<file path="src/rtl/adc_trans_top.sv">
// Single-clock FIFO for sample words; registered read port that holds its last word.
// Latency: read data and its valid pulse appear one edge after the read is accepted.
// Backpressure: none; writes while full and reads while empty are dropped.
module adc_trans_fifo #(
    parameter int DW = 16,
    parameter int AW = 4
) (
    input  logic          clk,
    input  logic          rst,
    input  logic          wr_vld,
    input  logic [DW-1:0] wr_dat,
    input  logic          rd_vld,
    output logic [DW-1:0] rd_dat,
    output logic          rd_dat_vld,
    output logic [AW:0]   count,
    output logic          empty
);
    localparam int DEPTH = 1 << AW;

    logic [DW-1:0] mem [DEPTH];
    logic [AW-1:0] wr_ptr, rd_ptr;
    logic          full, do_wr, do_rd;

    assign full  = (count == (AW+1)'(DEPTH));
    assign empty = (count == '0);
    assign do_wr = wr_vld && !full;
    assign do_rd = rd_vld && !empty;

    // storage is left unreset so it maps onto plain RAM
    always_ff @(posedge clk) begin
        if (do_wr)
            mem[wr_ptr] <= wr_dat;
    end

    always_ff @(posedge clk or posedge rst) begin
        if (rst) begin
            wr_ptr     <= '0;
            rd_ptr     <= '0;
            count      <= '0;
            rd_dat     <= '0;
            rd_dat_vld <= 1'b0;
        end else begin
            rd_dat_vld <= do_rd;
            if (do_wr)
                wr_ptr <= wr_ptr + 1'b1;
            if (do_rd) begin
                rd_dat <= mem[rd_ptr];
                rd_ptr <= rd_ptr + 1'b1;
            end
            case ({do_wr, do_rd})
                2'b10:   count <= count + 1'b1;
                2'b01:   count <= count - 1'b1;
                default: count <= count;
            endcase
        end
    end
endmodule

// ADC sample transfer: captures a FIFO-full block of counter samples, then drains it at UART pace.
// Latency: one word per TX_DIV cycles; each word lands one edge after its read is issued.
// Backpressure: none; capture and transmit alternate so the FIFO never overflows.
module adc_trans_top #(
    parameter int              DATA_W      = 16,
    parameter int              FIFO_AW     = 4,
    parameter int              SAMPLE_DIV  = 4,
    parameter int              TX_DIV      = 8,
    parameter logic [DATA_W-1:0] SAMPLE_INIT = '0
) (
    input  logic              sys_clk,
    input  logic              sys_rst,
    output logic [DATA_W-1:0] data_tx_o,
    output logic              tx_valid_o,
    output logic              busy_tx_o
);
    localparam int DEPTH = 1 << FIFO_AW;
    localparam int DIV_W = (SAMPLE_DIV > 1) ? $clog2(SAMPLE_DIV) : 1;
    localparam int TX_W  = (TX_DIV > 1) ? $clog2(TX_DIV) : 1;
    localparam logic [DIV_W-1:0] DIV_LAST = DIV_W'(SAMPLE_DIV - 1);
    localparam logic [TX_W-1:0]  TX_LAST  = TX_W'(TX_DIV - 1);

    typedef enum logic [1:0] {IDLE, CAPTURE, TRANSMIT} state_t;

    state_t            state_q, state_d;
    logic [DIV_W-1:0]  div_cnt;
    logic [TX_W-1:0]   tx_cnt;
    logic [DATA_W-1:0] sample_val;
    logic              wr_en, rd_en, fifo_empty;
    logic [FIFO_AW:0]  fifo_count;

    always_ff @(posedge sys_clk or posedge sys_rst) begin
        if (sys_rst)
            state_q <= IDLE;
        else
            state_q <= state_d;
    end

    always_comb begin
        state_d = state_q;
        wr_en   = 1'b0;
        rd_en   = 1'b0;
        case (state_q)
            IDLE: state_d = CAPTURE;
            CAPTURE: begin
                if (div_cnt == DIV_LAST) begin
                    wr_en = 1'b1;
                    if (fifo_count == (FIFO_AW+1)'(DEPTH - 1))
                        state_d = TRANSMIT;
                end
            end
            TRANSMIT: begin
                if (tx_cnt == TX_LAST && !fifo_empty) begin
                    rd_en = 1'b1;
                    if (fifo_count == (FIFO_AW+1)'(1))
                        state_d = CAPTURE;
                end
            end
            default: state_d = IDLE;
        endcase
    end

    // pacing counters restart whenever their phase is entered
    always_ff @(posedge sys_clk or posedge sys_rst) begin
        if (sys_rst) begin
            div_cnt    <= '0;
            tx_cnt     <= '0;
            sample_val <= SAMPLE_INIT;
        end else begin
            if (state_q == CAPTURE && state_d == CAPTURE)
                div_cnt <= (div_cnt == DIV_LAST) ? '0 : div_cnt + 1'b1;
            else
                div_cnt <= '0;
            if (state_q == TRANSMIT && state_d == TRANSMIT)
                tx_cnt <= (tx_cnt == TX_LAST) ? '0 : tx_cnt + 1'b1;
            else
                tx_cnt <= '0;
            if (wr_en)
                sample_val <= sample_val + 1'b1;
        end
    end

    adc_trans_fifo #(
        .DW (DATA_W),
        .AW (FIFO_AW)
    ) u_fifo (
        .clk        (sys_clk),
        .rst        (sys_rst),
        .wr_vld     (wr_en),
        .wr_dat     (sample_val),
        .rd_vld     (rd_en),
        .rd_dat     (data_tx_o),
        .rd_dat_vld (tx_valid_o),
        .count      (fifo_count),
        .empty      (fifo_empty)
    );

    assign busy_tx_o = (state_q == TRANSMIT);
endmodule

</file>
<file path="config.mk">
export PLATFORM = asap7
export DESIGN_NAME = adc_trans_top
export DESIGN_NICKNAME = d
export VERILOG_FILES = /design/src/rtl/adc_trans_top.sv
export SDC_FILE = /design/constraint.sdc
export NUM_CORES = 1
export LEC_CHECK = 0
export BUFFER_PORTS_ARGS = -buffer_cell BUFx2_ASAP7_75t_R
export CORE_UTILIZATION = 40
export CORNER = WC
export CTS_BUF_LIST = BUFx4_ASAP7_75t_R BUFx8_ASAP7_75t_R
export CTS_CLUSTER_SIZE = 12
export DETAILED_ROUTE_END_ITERATION = 10
export HOLD_SLACK_MARGIN = 3.0
export RECOVER_POWER = 100
export SLEW_MARGIN = 20
export SYNTH_ARGS = -nofsm -noshare
export SYNTH_HDL_FRONTEND = slang
export SYNTH_SLANG_ARGS = --single-unit
export TNS_END_PERCENT = 100
</file>
<file path="constraint.sdc">
# times in ps, capacitances in fF
create_clock -name sys_clk -period 580 [get_ports sys_clk]
set_clock_uncertainty 20 [all_clocks]
set_input_delay 116 -clock sys_clk [delete_from_list [all_inputs] [get_ports sys_clk]]
set_output_delay 116 -clock sys_clk [all_outputs]
set_load 10 [all_outputs]
</file>
==> impl_metrics.csv, run 1 <==
group,metric,value,unit
synthesis,ys_seq_area_share,42.94,%
setup_path,critPathMaxFanout,34,
route,vias,14530,
cells_and_area,drive_gt1_share,36.43,%
global_route,grt.overflow.total,0,
setup_path,crit_path_start_kind,"register",
cells_and_area,layout.nets,1633,
synthesis,ys_async_sr_fraction,17.15,%
route,postRouteAntennaNets,0,
cts,cts_sinks,309,
timing,relSlewSlack,-63.30,%
cts,cts_inserted_buffers,40,
global_route,grt_usage,9.675,%
setup_path,cp.required,668,ps
setup_path,crit_chain,"BUFx2 > BUFx4f > NAND2x1 > OA211x2 > OR3x1 > AND4x1 > AO221x1",
die,core_area,544.2,um^2
timing,setup_ws,22.41,ps
timing,rsz0062_at_grt,"no",
cts,cts_resized,0,
cts,path_clk_slew,22,ps
timing,worst_pin_slew,522.6,ps
synthesis,synthCells,1563,
timing,slew_viol_final,33,
synthesis,synth_seq_cells,309,
timing,post-route-period-util,96.14,%
flow_run,drv_cap,0,
route,drc,0,
cts,ctsHoldBuffers,0,
cts,htreeDepth,2,
cts,max-clock-path-buffers,3,
setup_path,crit_arrival,646,ps
route,avgViaCountPerCell,7.938,
cells_and_area,diodes,0,
synthesis,synth_top_area_cell,"DFFHQNx1",
run_status,status,"finished with violations",
cts,clkLatencyLatePin,122,ps
die,ios,20,
timing,final-setup-viol-count,0,
global_route,grt_pass1_wl,7683,um
pwr,ir_drop,0.001403,V
synthesis,ys_types,37,
route,first_iter_violations,350,
synthesis,synth_top_flop_cell,"DFFHQNx1",
route,routedWlPerCell,2.847,um
timing,tns,0,ps
synthesis,yosys_warnings,1,
die,start_util,40.54,%
placement,dpl.hpwl,3465,um
die,dieHeight,25.48,um
cts,post_cts.repair.setup_buffers,0,
synthesis,syn_avg_cell_area,0.1411,um^2
synthesis,synth_commonest_cells,"AOI21x1 (258), DFFHQNx1 (256), AND2x2 (212)",
cells_and_area,syn_to_final_growth,6.807,%
setup_path,end_kind,"register",
setup_path,slowest_delay,141,ps
placement,numPortBuffers,19,
placement,gp_congestion,0.5853,
die,placementRows,86,
synthesis,yosysMostFrequentCell,"AOI21x1",
pwr,power.density,3855,mW/mm^2
placement,dp_slack,53.64,ps
setup_path,critPathKind,"register to register",
synthesis,synth_area,220.6,um^2
hold_path,hold_class,"register to register",
route,wirelength,5210,um
cts,cts_tree,"built",
cts,clockRootBuffer,"BUFx8",
global_route,grt_pass1_vias,12720,
pwr,p_leak,3417,nW
run_status,violations,"slew limit",
setup_path,critPathTopFamily,"flip-flops",
die,die_area,649.4,um^2
setup_path,worst_path_max_delay_cell,"DFFASRHQNx1",
die,die_w,25.48,um
timing,finalCriticalPeriod,557.6,ps
timing,hold_slack,57.34,ps
setup_path,critPathBufInv,2,
timing,max_freq,1.793,GHz
global_route,grt_max_degree,60,
synthesis,ys_top_cells_by_area,"DFFHQNx1 (34%), AOI21x1 (14%), DFFASRHQNx1 (9.1%)",
synthesis,yosysTopAreaCellShare,33.84,%
timing,finalHoldViolCount,0,
route,first_pass_iters,5,
[metrics by stage]
step,instances,power (W),utilization [%],area [um^2]
floorplan,1615,0.0004825,-,222.9
global placement,1761,0.0004833,41.50,225.8
detailed placement,1761,0.0004833,41.50,225.8
CTS,1830,0.0009122,43.41,236.2
global route,1830,0.0009318,43.30,235.6
finish,1830,0.0009083,43.30,235.6
[final timing paths]
path | start | to | slack (ps) | cells after the start
worst max-delay path | u_fifo.rd_ptr[1] | u_fifo.rd_dat[10] | 22 | 7
max in group asynchronous | sys_rst | u_fifo.rd_dat[2] | 163 | 3
worst min-delay path | u_fifo.mem[15][1] | u_fifo.mem[15][1] | 57 | 1
worst min register to register | u_fifo.mem[15][1] | u_fifo.mem[15][1] | 57 | 1
min in group asynchronous | sys_rst | sample_val[6] | 125 | 2
worst max register to register | u_fifo.rd_ptr[1] | u_fifo.rd_dat[10] | 22 | 7
[logic make-up after synthesis]
| logic type | synth area share, % |
|---|---|
| flip-flops | 42.94 |
| XOR/XNOR | 1.890 |
| other | 0.01983 |
| AO/OA/AOI/OAI | 22.72 |
| buffers and inverters | 7.138 |
| AND/OR/NAND/NOR | 25.29 |
[where the power goes]
part / switching, W / internal [W]
Combinational: 0.00000386 / 0.000000172
Clock: 0.000179 / 0.000260
Sequential: 0 / 0.000461
[flip-flops by register name (all words and copies together), names as in the netlist]
register	count
tx_cnt	3
u_fifo.wr_ptr	4
u_fifo.rd_ptr	4
u_fifo.mem	256
state_q	2
div_cnt	2
u_fifo.count	5
u_fifo.rd_dat	16
u_fifo.rd_dat_vld	1
sample_val	16
[area by class of cell]
class / count / area [um^2]
clock buffer: 65 / 10.13
clock inverter: 4 / 0.2770
fill: 2642 / 308.6
inverter: 105 / 4.636
multi-input combinational: 1012 / 109.7
sequential: 309 / 94.74
tap: 172 / 5.016
tie: 53 / 2.318
timing repair buffer: 110 / 8.777
[layout by cell type (no fill, tap or decap), drive strengths merged, types with 8 or more instances in the layout]
cell	instances
OA211	77
TIEHI	53
XOR2	13
OR3	48
NOR2	10
AND2	293
AND5	8
XNOR2	13
AOI21	258
NAND2	114
OR4	17
OR2	8
AND3	27
OR5	13
AO221	17
DFFASRHQN	53
AO33	9
INV	109
BUF	175
AO21	44
DFFHQN	256
AND4	15
[metal layers]
layer | part of all wire, % | wire length, um | vias to the layer above | GRT usage, %
M1 | - | - | 5348 | -
M2 | 40 | 2085 | 8397 | 23.13
M3 | 50 | 2591 | 699 | 19.99
M4 | 8.2 | 429 | 83 | 1.929
M5 | 2.0 | 104 | 0 | 1.898
M6 | 0 | 0 | 0 | 0
M7 | 0 | 0 | - | 0
No activity file was read; power rests on OpenSTA's default activity.
==> inputs of run 2 (changes only) <==
--- a/config.mk
+++ b/config.mk
@@ -5,6 +5,7 @@
 export SDC_FILE = /design/constraint.sdc
 export NUM_CORES = 1
 export LEC_CHECK = 0
+export ABC_AREA = 1
 export BUFFER_PORTS_ARGS = -buffer_cell BUFx2_ASAP7_75t_R
 export CORE_UTILIZATION = 40
 export CORNER = WC
==> impl_metrics.csv, run 2 <==
group,metric,value,unit
run_status,violations,"slew limit",
setup_path,slowest_delay,120,ps
cts,cts_sinks,309,
die,die_area,688.4,um^2
cells_and_area,drive_gt1_share,15.31,%
cells_and_area,diodes,0,
die,start_util,40.42,%
cts,path_clk_slew,22,ps
setup_path,crit_arrival,655,ps
die,core_area,581.3,um^2
timing,slew_viol_final,46,
hold_path,hold_class,"register to register",
global_route,grt_usage,8.638,%
cts,clockRootBuffer,"BUFx8",
cts,clkLatencyLatePin,124,ps
cells_and_area,largest_reg_flops,256,
synthesis,synth_seq_cells,309,
placement,dpl.hpwl,3336,um
route,route.m3.wl,2479,um
setup_path,critPathMaxFanout,33,
route,wirelength,4948,um
global_route,grt_max_degree,47,
timing,finalCriticalPeriod,564.3,ps
route,first_iter_violations,230,
timing,relSlewSlack,-103.5,%
synthesis,ys_async_sr_fraction,17.15,%
route,vias,15250,
route,avgViaCountPerCell,7.429,
setup_path,critPathBufInv,1,
timing,worst_pin_slew,651.2,ps
die,placementRows,89,
synthesis,ys_top_cells_by_area,"DFFHQNx1 (32%), OAI21x1 (16%), DFFASRHQNx1 (8.5%)",
synthesis,ys_seq_area_share,40.32,%
setup_path,r2r-start,"u_fifo.count[0]",
route,drc,0,
synthesis,yosysTopAreaCellShare,31.77,%
timing,hold_slack,69.95,ps
run_status,status,"finished with violations",
placement,numPortBuffers,19,
timing,tns,0,ps
setup_path,crit_path_start_kind,"register",
synthesis,yosysMostFrequentCell,"OAI21x1",
route,first_pass_iters,3,
setup_path,cp.required,671,ps
cells_and_area,final_cell_mix,"OAI21x1 (318), DFFHQNx1 (256), NAND2x1 (228)",
cells_and_area,final_cells,2052,
pwr,p_leak,3354,nW
cts,ctsHoldBuffers,0,
global_route,grt_pass1_wl,7647,um
synthesis,yosys_warnings,1,
global_route,grt_pass1_vias,13760,
timing,post-route-period-util,97.29,%
global_route,grt.overflow.total,0,
die,ios,20,
cells_and_area,layout_commonest_cell,"OAI21x1",
setup_path,crit_chain,"NAND2x2 > NOR2x2 > NAND2x1 > NAND2x2 > NOR2x2 > BUFx4 > AND3x1 > NOR2x1",
hold_path,min_path_cells,3,
placement,gp_congestion,0.5653,
cts,htreeDepth,2,
setup_path,worst_path_max_delay_cell,"DFFASRHQNx1",
synthesis,synth_commonest_cells,"OAI21x1 (318), DFFHQNx1 (256), NAND2x1 (228)",
timing,finalHoldViolCount,0,
route,postRouteAntennaNets,0,
cts,cts_tree,"built",
setup_path,critPathTopFamily,"simple AND/OR/NAND/NOR gates",
synthesis,synth_area,235.0,um^2
timing,max_freq,1.772,GHz
hold_path,hp-start,"u_fifo.mem[7][14]",
setup_path,end_kind,"register",
route,routed-wl-m4,340,um
hold_path,worstHoldEndpoint,"u_fifo.mem[7][14]",
synthesis,syn_avg_cell_area,0.1311,um^2
pwr,power.density,3626,mW/mm^2
cells_and_area,regMostFlops,"u_fifo.mem",
cts,max-clock-path-buffers,3,
cells_and_area,syn_to_final_growth,6.508,%
synthesis,synthCells,1793,
synthesis,synth_top_flop_cell,"DFFHQNx1",
die,die_w,26.24,um
route,m2_length,2037,um
timing,rsz0062_at_grt,"yes",
route,routedWlPerCell,2.411,um
synthesis,synth_top_area_cell,"DFFHQNx1",
setup_path,r2r_cells,8,
placement,dp_cells,1976,
setup_path,r2r_setup_slack,16,ps
die,dieHeight,26.24,um
setup_path,critPathKind,"register to register",
timing,final-setup-viol-count,0,
synthesis,ys_types,30,
pwr,ir_drop,0.001299,V
cts,cts_inserted_buffers,41,
cells_and_area,layout.nets,1846,
setup_path,regToRegEndpoint,"u_fifo.mem[6][9]",
cells_and_area,reg.largest.list,"u_fifo.mem (256), sample_val (16), u_fifo.rd_dat (16)",
flow_run,drv_cap,0,
run 2: changes by cell type in the layout (fill, tap and decap cells not counted), moves of 36 or more:
cell,change
AND2x2,-202
OAI21x1,+312
OR3x1,-36
NAND2x1,+114
OA211x2,-77
AND2x4,-78
AO21x1,+59
AOI21x1,-89
INVx1,+105
NOR2x1,+58
run 2: worst max-delay path by stage:
stage,cells after the start,slack (ps),start,endpoint
final,8,16,u_fifo.count[0],u_fifo.mem[6][9]
after CTS,8,17,u_fifo.count[0],u_fifo.mem[6][9]
after global placement,8,31,u_fifo.count[0],u_fifo.wr_ptr[3]
after floorplan,8,41,state_q[1],u_fifo.rd_dat[7]
after global routing,8,-1,u_fifo.count[0],u_fifo.mem[6][7]
after detailed placement,8,22,u_fifo.count[0],u_fifo.mem[8][13]
run 2: stage by stage:
| stage | util [%] | instance area (um^2) | setup slack (ps) | power, W |
|---|---|---|---|---|
| after floorplan | - | 237.3 | 41.47 | 0.0004827 |
| after global placement | 41.22 | 239.6 | 30.96 | 0.0004833 |
| after detailed placement | 41.22 | 239.6 | 21.74 | 0.0004833 |
| after CTS | 43.02 | 250.1 | 16.51 | 0.0009128 |
| after global routing | 43.05 | 250.3 | -1.153 | 0.0009309 |
| final | 43.05 | 250.3 | 15.72 | 0.0009076 |
run 2: area by class of cell:
class / count / area (um^2)
clock buffers: 65 / 9.842
multi-input cells: 1114 / 118.4
well taps: 178 / 5.190
tie cells: 53 / 2.318
inverters: 215 / 9.550
repair buffers: 110 / 9.579
fillers: 2864 / 331.1
clock inverters: 8 / 0.6269
flip-flops and latches: 309 / 94.74
run 2: power breakdown:
group	switching [W]	total (W)	internal [W]
Clock	0.000184	0.000439	0.000255
Sequential	0	0.000462	0.000461
Combinational	0.00000371	0.00000627	0.000000172
run 2: metal layers:
| metal | track usage [%] | vias to the layer above |
|---|---|---|
| M1 | - | 5872 |
| M2 | 20.67 | 8713 |
| M3 | 17.86 | 583 |
| M4 | 1.854 | 75 |
| M5 | 1.497 | 2 |
| M6 | 0 | 0 |
| M7 | 0 | - |
run 2: cells by family after synthesis:
group | Yosys count | synth area share (%)
buffers and inverters | 369 | 9.264
AND/OR/NAND/NOR | 462 | 18.56
AO/OA/AOI/OAI | 631 | 30.40
other | 1 | 0.01861
flip-flops | 309 | 40.32
XOR/XNOR | 21 | 1.433
run 2: repair_timing:
| item | 4_1_cts | 5_1_grt |
|---|---|---|
| resized for setup | 0 | 1 |
| endpoints found under the hold margin | 0 | 0 |
| endpoints found under the setup margin | 0 | 21 |
| setup buffers | 0 | 3 |
run 2: tightest hold or removal path, stage by stage (launching register included):
cell and delay (ps):
DFFHQNx1 71, INVx1 17, OAI21x1 12, OAI21x1 10
==> inputs of run 3 (changes only) <==
--- a/config.mk
+++ b/config.mk
@@ -7,6 +7,7 @@
 export LEC_CHECK = 0
 export ABC_AREA = 1
 export BUFFER_PORTS_ARGS = -buffer_cell BUFx2_ASAP7_75t_R
+export CORE_MARGIN = 2
 export CORE_UTILIZATION = 40
 export CORNER = WC
 export CTS_BUF_LIST = BUFx4_ASAP7_75t_R BUFx8_ASAP7_75t_R
==> impl_metrics.csv, run 3 (same netlist as run 2, synthesis figures left out) <==
group,metric,value,unit
run_status,status,"finished clean",
pwr,ir_drop,0.001655,V
route,vias,15210,
setup_path,r2r_setup_slack,23,ps
pwr,p_leak,3349,nW
placement,gp_congestion,0.5620,
route,first_pass_iters,4,
cells_and_area,diodes,0,
die,core_area,580.0,um^2
cells_and_area,regMostFlops,"u_fifo.mem",
placement,dp_cells,1970,
setup_path,worst_path_max_delay_cell,"DFFASRHQNx1",
timing,worst_pin_slew,229.9,ps
setup_path,cp.required,648,ps
flow_run,drv_cap,0,
timing,finalHoldViolCount,0,
timing,finalCriticalPeriod,556.7,ps
die,dieHeight,28.24,um
setup_path,crit_arrival,625,ps
cells_and_area,fillers,2871,
cells_and_area,layout.nets,1839,
cells_and_area,syn_to_final_growth,6.403,%
pwr,power.density,3653,mW/mm^2
route,postRouteAntennaNets,0,
route,routedWlPerCell,2.414,um
die,die_w,28.24,um
route,wirelength,4935,um
setup_path,r2r-start,"u_fifo.count[1]",
cts,path_clk_slew,21,ps
cells_and_area,reg.largest.list,"u_fifo.mem (256), sample_val (16), u_fifo.rd_dat (16)",
cts,cts_sinks,309,
die,placementRows,89,
die,ios,20,
die,start_util,40.51,%
setup_path,crit_path_start_kind,"register",
route,avgViaCountPerCell,7.439,
cts,cts_inserted_buffers,40,
setup_path,critPathMaxFanout,21,
timing,post-route-period-util,95.98,%
setup_path,r2r_cells,8,
route,first_iter_violations,255,
cells_and_area,largest_reg_flops,256,
cts,htreeDepth,2,
global_route,grt_max_degree,47,
cells_and_area,final_cell_mix,"OAI21x1 (318), DFFHQNx1 (256), NAND2x1 (228)",
global_route,grt_pass1_wl,7602,um
timing,final-setup-viol-count,0,
cells_and_area,multi_input_area,118.4,um^2
cells_and_area,drive_gt1_share,14.95,%
placement,place_area,239.2,um^2
hold_path,hold_class,"primary input to asynchronous set/reset pin",
cells_and_area,final_cell_area,250.0,um^2
setup_path,end_kind,"register",
cts,clockRootBuffer,"BUFx8",
timing,rsz0062_at_grt,"yes",
cts,cts_resized,0,
setup_path,critPathKind,"register to register",
cells_and_area,layout_commonest_cell,"OAI21x1",
global_route,grt_pass1_vias,13580,
global_route,grt_usage,7.463,%
cts,post_cts.repair.setup_buffers,0,
placement,dpl.hpwl,3278,um
timing,relSlewSlack,28.15,%
setup_path,slowest_delay,119,ps
timing,slew_viol_final,0,
cts,cts_tree,"built",
setup_path,crit_chain,"NAND2x2 > NOR2x2 > NAND2x1 > NAND2x2 > NOR2x2 > BUFx2 > AND2x2 > OA21x2",
timing,max_freq,1.796,GHz
cells_and_area,final_cells,2044,
timing,hold_slack,17.33,ps
cts,max-clock-path-buffers,3,
route,drc,0,
setup_path,regToRegEndpoint,"u_fifo.wr_ptr[3]",
placement,numPortBuffers,19,
global_route,grt.overflow.total,0,
cells_and_area,seqCellArea,94.74,um^2
cts,clkLatencyLatePin,120,ps
die,die_area,797.3,um^2
==> run 3: cell count changes in the layout (fill, tap and decap cells not counted) <==
cell    before  now
INVx6        1    0
BUFx4       22   13
BUFx8       44   51
INVx2        4    9
INVx4        2    1
BUFx3        8   10
BUFx2       78   72
INVx3        7    3
BUFx5        9    7
BUFx6f      14   15
==> run 3: cell type report <==
cell class | instances | share of cell area, %
flip-flops and latches | 309 | 37.89
clock inverters | 7 | 0.1691
tie cells | 53 | 0.9272
clock buffers | 64 | 4.099
well taps | 178 | 2.076
repair buffers | 104 | 3.650
multi-input cells | 1114 | 47.37
inverters | 215 | 3.819
==> run 3: power by group <==
group / internal (W) / switching, W / total [W]
registers: 0.000461 / 0 / 0.000462
clock network: 0.000265 / 0.000180 / 0.000445
logic: 0.000000355 / 0.00000377 / 0.00000649
==> run 3: critical path: cells and delay by family, from the launching register on <==
family          cells  cell delay (ps)
simple gates        6              255
compound gates      1               31
flops               1              119
buf+inv             1               92
==> run 3: what timing repair did <==
action | CTS | global route
hold buffers | 0 | 1
hold endpoints to repair | 0 | 3
endpoints found under the setup margin | 0 | 1
==> run 3: worst max-delay path by stage <==
stage	start	end	slack, ps
2_1_floorplan	state_q[1]	u_fifo.rd_dat[7]	41
3_3_place_gp	u_fifo.count[1]	u_fifo.wr_ptr[3]	31
3_5_place_dp	u_fifo.count[1]	u_fifo.wr_ptr[3]	27
4_1_cts	u_fifo.count[1]	u_fifo.wr_ptr[3]	22
5_1_grt	u_fifo.count[1]	u_fifo.mem[3][7]	-2
6_report	u_fifo.count[1]	u_fifo.wr_ptr[3]	23
==> run 3: metrics by stage <==
stage | worst slack, ps | total power, W | utilization [%] | TNS, ps
after detailed placement | 27.18 | 0.0004833 | 41.23 | 0
after global routing | -1.549 | 0.0009382 | 43.11 | -1.549
after CTS | 21.91 | 0.0009183 | 43.07 | 0
final | 23.34 | 0.0009134 | 43.11 | 0
after floorplan | 41.47 | 0.0004827 | - | 0
after global placement | 30.81 | 0.0004833 | 41.23 | 0
==> run 3: metal layers <==
| layer | wire, um | track usage (%) | part of all wire (%) |
|---|---|---|---|
| M3 | 2379 | 14.82 | 48 |
| M7 | 0 | 0 | 0 |
| M6 | 0 | 0 | 0 |
| M2 | 2123 | 18.77 | 43 |
| M4 | 345 | 1.326 | 7.0 |
| M5 | 86 | 1.247 | 1.7 |
